===== config.mk =====
export PLATFORM = ihp-sg13g2
export DESIGN_NAME = dmem_responder
export DESIGN_NICKNAME = d
export VERILOG_FILES = /design/src/rtl/dmem_responder.sv
export SDC_FILE = /design/constraint.sdc
export NUM_CORES = 1
export LEC_CHECK = 0
export BUFFER_PORTS_ARGS = -buffer_cell sg13g2_buf_2
export CAP_MARGIN = 40
export CORE_UTILIZATION = 52
export CTS_BUF_LIST = sg13g2_buf_8
export DETAILED_ROUTE_END_ITERATION = 7
export PLACE_DENSITY_LB_ADDON = 0.2
export REMOVE_ABC_BUFFERS = 1
export SYNTH_ARGS = -nofsm -noshare
export SYNTH_HDL_FRONTEND = slang
export SYNTH_SLANG_ARGS = --single-unit
export TNS_END_PERCENT = 50

===== constraint.sdc =====
create_clock -name clk -period 1.2 [get_ports clk]
set_input_delay 0.12 -clock clk [delete_from_list [all_inputs] [get_ports clk]]
set_output_delay 0.12 -clock clk [all_outputs]
set_load 0.05 [all_outputs]

===== src/rtl/dmem_responder.sv =====
// Data-memory responder: serves core load/store requests over a req/ack bus,
// stalling the core until each access completes. Optional posted writes: DMEM_WRITE_BUFFER_EN.
module dmem_responder #(
    parameter int unsigned TIMEOUT_CYCLES = 255,
    parameter logic [31:0] ERR_DATA       = 32'hDEAD_BEEF
) (
    input  logic        clk,
    input  logic        rst,
    input  logic        mem_ren,
    input  logic        mem_wen,
    input  logic [31:0] mem_addr,
    input  logic [31:0] mem_dout,
    output logic [31:0] mem_din,
    output logic        mem_stall,
    output logic        bus_req,
    output logic        bus_we,
    output logic [31:0] bus_addr,
    output logic [31:0] bus_wdata,
    input  logic [31:0] bus_rdata,
    input  logic        bus_ack,
    output logic        bus_err
);

    // state | meaning
    // IDLE  | waiting for a core request; latches address/data/direction
    // REQ   | bus_req held, waiting for bus_ack or timeout
    // DONE  | result available, core released for one cycle
    typedef enum logic [1:0] {IDLE, REQ, DONE} state_t;

    localparam logic [7:0] CNT_LAST = 8'(TIMEOUT_CYCLES - 1);

    state_t     state;
    state_t     state_nxt;
    logic [7:0] cnt;
    logic       req_present;
    logic       timeout;

`ifdef DMEM_WRITE_BUFFER_EN
    logic       posted;
`endif

    assign req_present = mem_ren | mem_wen;
    assign timeout     = (cnt == CNT_LAST);

    always_ff @(posedge clk) begin
        if (!rst) state <= IDLE;
        else      state <= state_nxt;
    end

    always_comb begin
        state_nxt = state;
        case (state)
            IDLE:    if (req_present) state_nxt = REQ;
            REQ:     if (bus_ack || timeout) state_nxt = DONE;
            DONE:    state_nxt = IDLE;
            default: state_nxt = IDLE;
        endcase
    end

    // Ack takes precedence over a timeout landing in the same cycle.
    always_ff @(posedge clk) begin
        if (!rst) begin
            cnt       <= '0;
            mem_din   <= '0;
            bus_we    <= 1'b0;
            bus_addr  <= '0;
            bus_wdata <= '0;
            bus_err   <= 1'b0;
`ifdef DMEM_WRITE_BUFFER_EN
            posted    <= 1'b0;
`endif
        end else begin
            case (state)
                IDLE: begin
                    cnt <= '0;
                    if (req_present) begin
                        bus_addr  <= mem_addr & 32'hFFFF_FFFC;
                        bus_wdata <= mem_dout;
                        bus_we    <= mem_wen;
`ifdef DMEM_WRITE_BUFFER_EN
                        posted    <= mem_wen;
`endif
                    end
                end
                REQ: begin
                    cnt <= cnt + 8'd1;
                    if (bus_ack) begin
                        if (!bus_we) mem_din <= bus_rdata;
                    end else if (timeout) begin
                        if (!bus_we) mem_din <= ERR_DATA;
                        bus_err <= 1'b1;
                    end
                end
                DONE: begin
`ifdef DMEM_WRITE_BUFFER_EN
                    posted <= 1'b0;
`endif
                end
                default: cnt <= '0;
            endcase
        end
    end

    // While a posted write drains, only a newly arriving request is stalled;
    // it is held through DONE and then served from IDLE.
    always_comb begin
        mem_stall = 1'b0;
        bus_req   = 1'b0;
        case (state)
            IDLE: begin
`ifdef DMEM_WRITE_BUFFER_EN
                mem_stall = mem_ren & ~mem_wen;
`else
                mem_stall = req_present;
`endif
            end
            REQ: begin
                bus_req = 1'b1;
`ifdef DMEM_WRITE_BUFFER_EN
                mem_stall = posted ? req_present : 1'b1;
`else
                mem_stall = 1'b1;
`endif
            end
            DONE: begin
`ifdef DMEM_WRITE_BUFFER_EN
                mem_stall = posted & req_present;
`else
                mem_stall = 1'b0;
`endif
            end
            default: mem_stall = 1'b0;
        endcase
        if (!rst) mem_stall = 1'b0;
    end

endmodule


# --- Word level (Yosys, flattened, before mapping) ---
# Cells that the tools add are included.
op_classes:
  n_addsub: 1
  muxes: 11
  n_reduce_logical: 7
  n_eq_ne: 7
  bitwise_logic: 2
ops:
  columns: ["cell", "n"]
  rows:
  - ["two-way mux 32 bit", 4]
  - ["one-hot mux 8 bit (2 select lines)", 1]
  - ["adder 8 x 1 -> 8 bit, second input constant", 1]
  - ["== test 8 bit, second input constant", 1]
  - ["inequality test 2 bit, second input constant", 4]
  - ["two-way mux 2 bit", 2]
  - ["one-hot mux 2 bit (2 select lines)", 1]
  - ["AND reduction 2 bit", 2]
  - ["AND reduction 4 bit", 1]
  - ["AND reduction 3 bit", 1]
  - ["== test 2 x 1 -> 1 bit, second input constant", 1]
  - ["== test 2 bit, second input constant", 1]
  - ["zero test 2 bit", 1]
  - ["two-way mux 1 bit", 2]
  - ["one-hot mux 1 bit (2 select lines)", 1]
  - ["nonzero test 2 bit", 1]
  - ["logical OR 1 bit", 1]
  - ["inverter 1 bit", 1]
  - ["bitwise OR 1 bit", 1]
totals:
  elab_cells: 35
  in_bits: 101
  output_inout_bits: 100
  regBits: 106

# --- Logic depth before layout (Yosys ltp) ---
depth:
  word_depth: 4
  ltp_mapped: 7
  ltp_nobuf: 5

# --- Worst setup path before layout ---
# Ideal clock, no wire load.
synth_path:
  path_type: "register -> register"
  startpoint: "reg cnt[2]"
  endpoint: "reg mem_din[10]"
  t_arrival_ns: 0.900
  stages_incl_launch_ff: 8
  setup_ns: 0.122
  synth_period_minus_slack_ns: 1.022
  setup_slack_ns: 0.178
  t_required_ns: 1.078
  cell_sequence: "dfrbpq_1 buf_8 and4_2 and4_1 o21ai_1 buf_4 buf_16 a21oi_2"
synth_via:
  elab_chain_cells: 3
  elab_cells_between_ends: 4
  cone_classes: "2 x eq/ne; 2 x reduce/logical"
synth_lines:
  columns: ["element", "line_no", "rtl"]
  rows:
  - ["start, declared", "34", "logic [7:0] cnt;"]
  - ["start signal, assigned", "86", "cnt <= cnt + 8'd1;"]
  - ["== test 8 bit *", "43", "assign timeout = (cnt == CNT_LAST);"]
  - ["inequality test 2 bit (no source line) or nonzero test 2 bit (tied branches)", null, null]
  - ["AND reduction 4 bit (no source line) *", null, null]
  - ["end signal, assigned", "88", "if (!bus_we) mem_din <= bus_rdata;"]
  - ["end, declared", "13", "output logic [31:0] mem_din,"]
# Mark *: on every way between the ends. The rest lies on a longest branch, timed or not.
# A chain may end at the register's enable or synchronous reset.

# --- Worst setup path after layout ---
layout_path:
  startpoint: "reg cnt[5]"
  endpoint: "reg mem_din[30]"
# The elaborated chain is that of the path after synthesis.

==> key figures <==
Floorplan
  – N_taps: 0
  – Top Ports: 201
  – Initial Utilization: 0.535
  – # rows: 34
  – DIE HEIGHT: 167 um
  – Die Area: 27700 um2
  – Chip Width: 167 um
  – Core region area: 16800 um2

Power
  – Pleak: 375 nW
  – Pwr Total: 8.66 mW
  – Pwr dens: 717 nW/um2
  – Peak supply drop: 5550 uV

Run status
  – Status: finished with violations
  – Failing checks: max-fanout violations

Synth
  – Mapped Area: 9000 um2
  – Synth area leader: dfrbpq_1
  – Seq/Total Area, Yosys: 0.577
  – Largest family of logic cells by synthesized area: multiplexers
  – #FFs+latches synth: 106
  – Cell variety after synth: 30
  – Mux cell area share after synthesis: 0.129
  – Synth warnings: 1
  – Compound-Gate Fraction of Synth Area: 0.0885
  – Xor and xnor area share after synthesis: 0.00645
  – Simple-Gate Fraction of Synth Area: 0.128
  – Cell count after synthesis: 433
  – Synth top area cells: dfrbpq_1 58%, mux2_1 13%, and2_1 6.4%
  – Yosys top cell area share: 0.577
  – Synth Flop Type: dfrbpq_1
  – Avg Inst Size Synth: 20.8 um2

Drt
  – Drt pass-1 iters: 4
  – DR vias/cell: 4.96
  – DRT Metal2 WL: 10600 um
  – Post-DR wirelength/cell: 24.3 um
  – Antenna-violating nets left: 0
  – WL Metal4: 228 um
  – Drt initial violations: 202
  – Metal3 Routed Length: 8240 um
  – DR vias: 3892
  – DR DRC count: 0
  – DRT Wirelength: 19000 um

Global routing
  – Vias in the first global route: 4229
  – First-pass GRT wire length: 29100 um
  – GRT Total Usage: 0.0925
  – Largest net degree at the start of global routing: 17
  – Metal4 Track Usage GR: 0
  – Gr busiest metal: Metal2
  – Metal3 Use GR: 0.140
  – GR Overflow Total: 0
  – Metal2 Use GR: 0.243
  – Antenna violations before repair: 0

Job
  – MaxCap Viol Count: 0

Clock tree
  – H-tree Lvls: 4
  – CTS max path bufs: 2
  – Clock sinks: 106
  – Hold Buf Count CTS: 0
  – Clock edge transition at the registers on the reported setup and hold paths: 0.03 ns
  – Skew-Pair Late Insertion Delay: 0.22 ns
  – CTS buffer count: 17
  – CTS tree: done
  – Clk root buf: buf_8

Place
  – Gpl congestion: 0.600
  – DP Wirelength: 15700 um
  – Port Buf Inserts: 196
  – Post-placement cell area: 11500 um2

Final layout
  – Commonest non-fill, non-tap cell in the layout: buf_2
  – Share of layout cells above drive strength 1: 0.338
  – Final Net Count: 881
  – Diodes inserted: 0
  – Design area: 12100 um2
  – P&R area growth vs syn: 34.1%
  – Commonest cells after routing, fill and taps aside: 205 x buf_2, 106 x tiehi, 104 x dfrbpq_1

STA
  – Final Cycle Share: 0.916
  – Final Slew Violations: 0
  – Clock Skew: 0.00347 ns
  – Worst hold margin: 0.0947 ns
  – RSZ-0062 raised after global routing: no
  – Max-fanout violation count: 1
  – Relative slew slack: 0.869
  – Fmax: 0.909 GHz
  – Final hold vios: 0
  – Slew at the pin closest to its max-slew limit: 0.328 ns
  – Setup violators final: 0
  – Tmin final: 1.10 ns

Worst setup path
  – Worst path required time: 1.30 ns
  – CP endpoint kind: flop
  – Maximum fanout along the worst path: 8
  – Data arrival, critical path: 1.20 ns
  – CP startpoint kind: flop
  – Setup CP Type: reg2reg

Worst hold path
  – Worst hold-check path type: in2reg
[synth_stat cells, drive strengths merged (8+ instances only)]
library cell,count
nand3,8
a21oi,34
mux2,64
inv,27
nand2,10
and2,64
dfrbpq,106
buf,34
o21ai,37
and3,8
nor2b,17
[sequential cells by signal (all words and copies together), names as in the netlist]
signal and count:
bus_err 1, bus_wdata 32, mem_din 32, state 2, cnt 8, bus_we 1, bus_addr 30
[path summary, 6_finish.rpt]
path | startpoint | end | slack [ns] | depth (start not counted)
worst max-delay path | cnt[5] | mem_din[30] | 0.10 | 5
worst max register to register | cnt[5] | mem_din[30] | 0.10 | 5
worst min-delay path | mem_wen | bus_we | 0.09 | 3
worst min register to register | mem_din[23] | mem_din[23] | 0.29 | 2
[final cells by class]
type	count	area, um2
timing repair buffer	256	2330
tie	108	784
multi-input combinational	264	3180
inverter	27	152
clock buffer	17	401
sequential	106	5200
fill	797	4770
clock inverter	6	32.7
[where the power goes]
| part | internal [mW] | switching, mW | total [mW] |
|---|---|---|---|
| Combinational | 0.652 | 0.915 | 1.57 |
| Clock | 1.05 | 0.834 | 1.88 |
| Sequential | 5.12 | 0.0881 | 5.21 |
| Total | 6.82 | 1.84 | 8.66 |
[metrics by stage]
step / worst slack [ns] / cells / util / setup TNS [ns]
CTS: 0.00344 / 774 / 0.710 / 0
finish: 0.100 / 784 / 0.717 / 0
floorplan: -1.65 / 505 / - / -118.66
detailed placement: -0.0121 / 751 / 0.683 / -0.0121
global route: 0.00827 / 784 / 0.717 / 0
global placement: 0.0391 / 751 / 0.683 / 0
[timing repair]
item	CTS	global route
setup buffers	0	10
pin swaps	0	2
setup endpoints to repair	6	71
resized for setup	4	10
[layer usage]
layer	share of wire	up-vias
Metal5	0	-
Metal4	0.012	0
Metal3	0.43	42
Metal2	0.55	1732
Metal1	-	2118
[cells by family after synthesis]
group,count (synthesis)
other cells,2
compound gates,75
mux,64
simple gates,121
xor+xnor,4
flops,106
buf+inv,61
[critical path, stage by stage, from the launching register on]
cell and delay [ns]:
dfrbpq_2 0.20, and4_2 0.22, and4_1 0.16, o21ai_1 0.15, buf_4 0.16, a21oi_2 0.08
No activity file was read; power rests on OpenSTA's default activity.
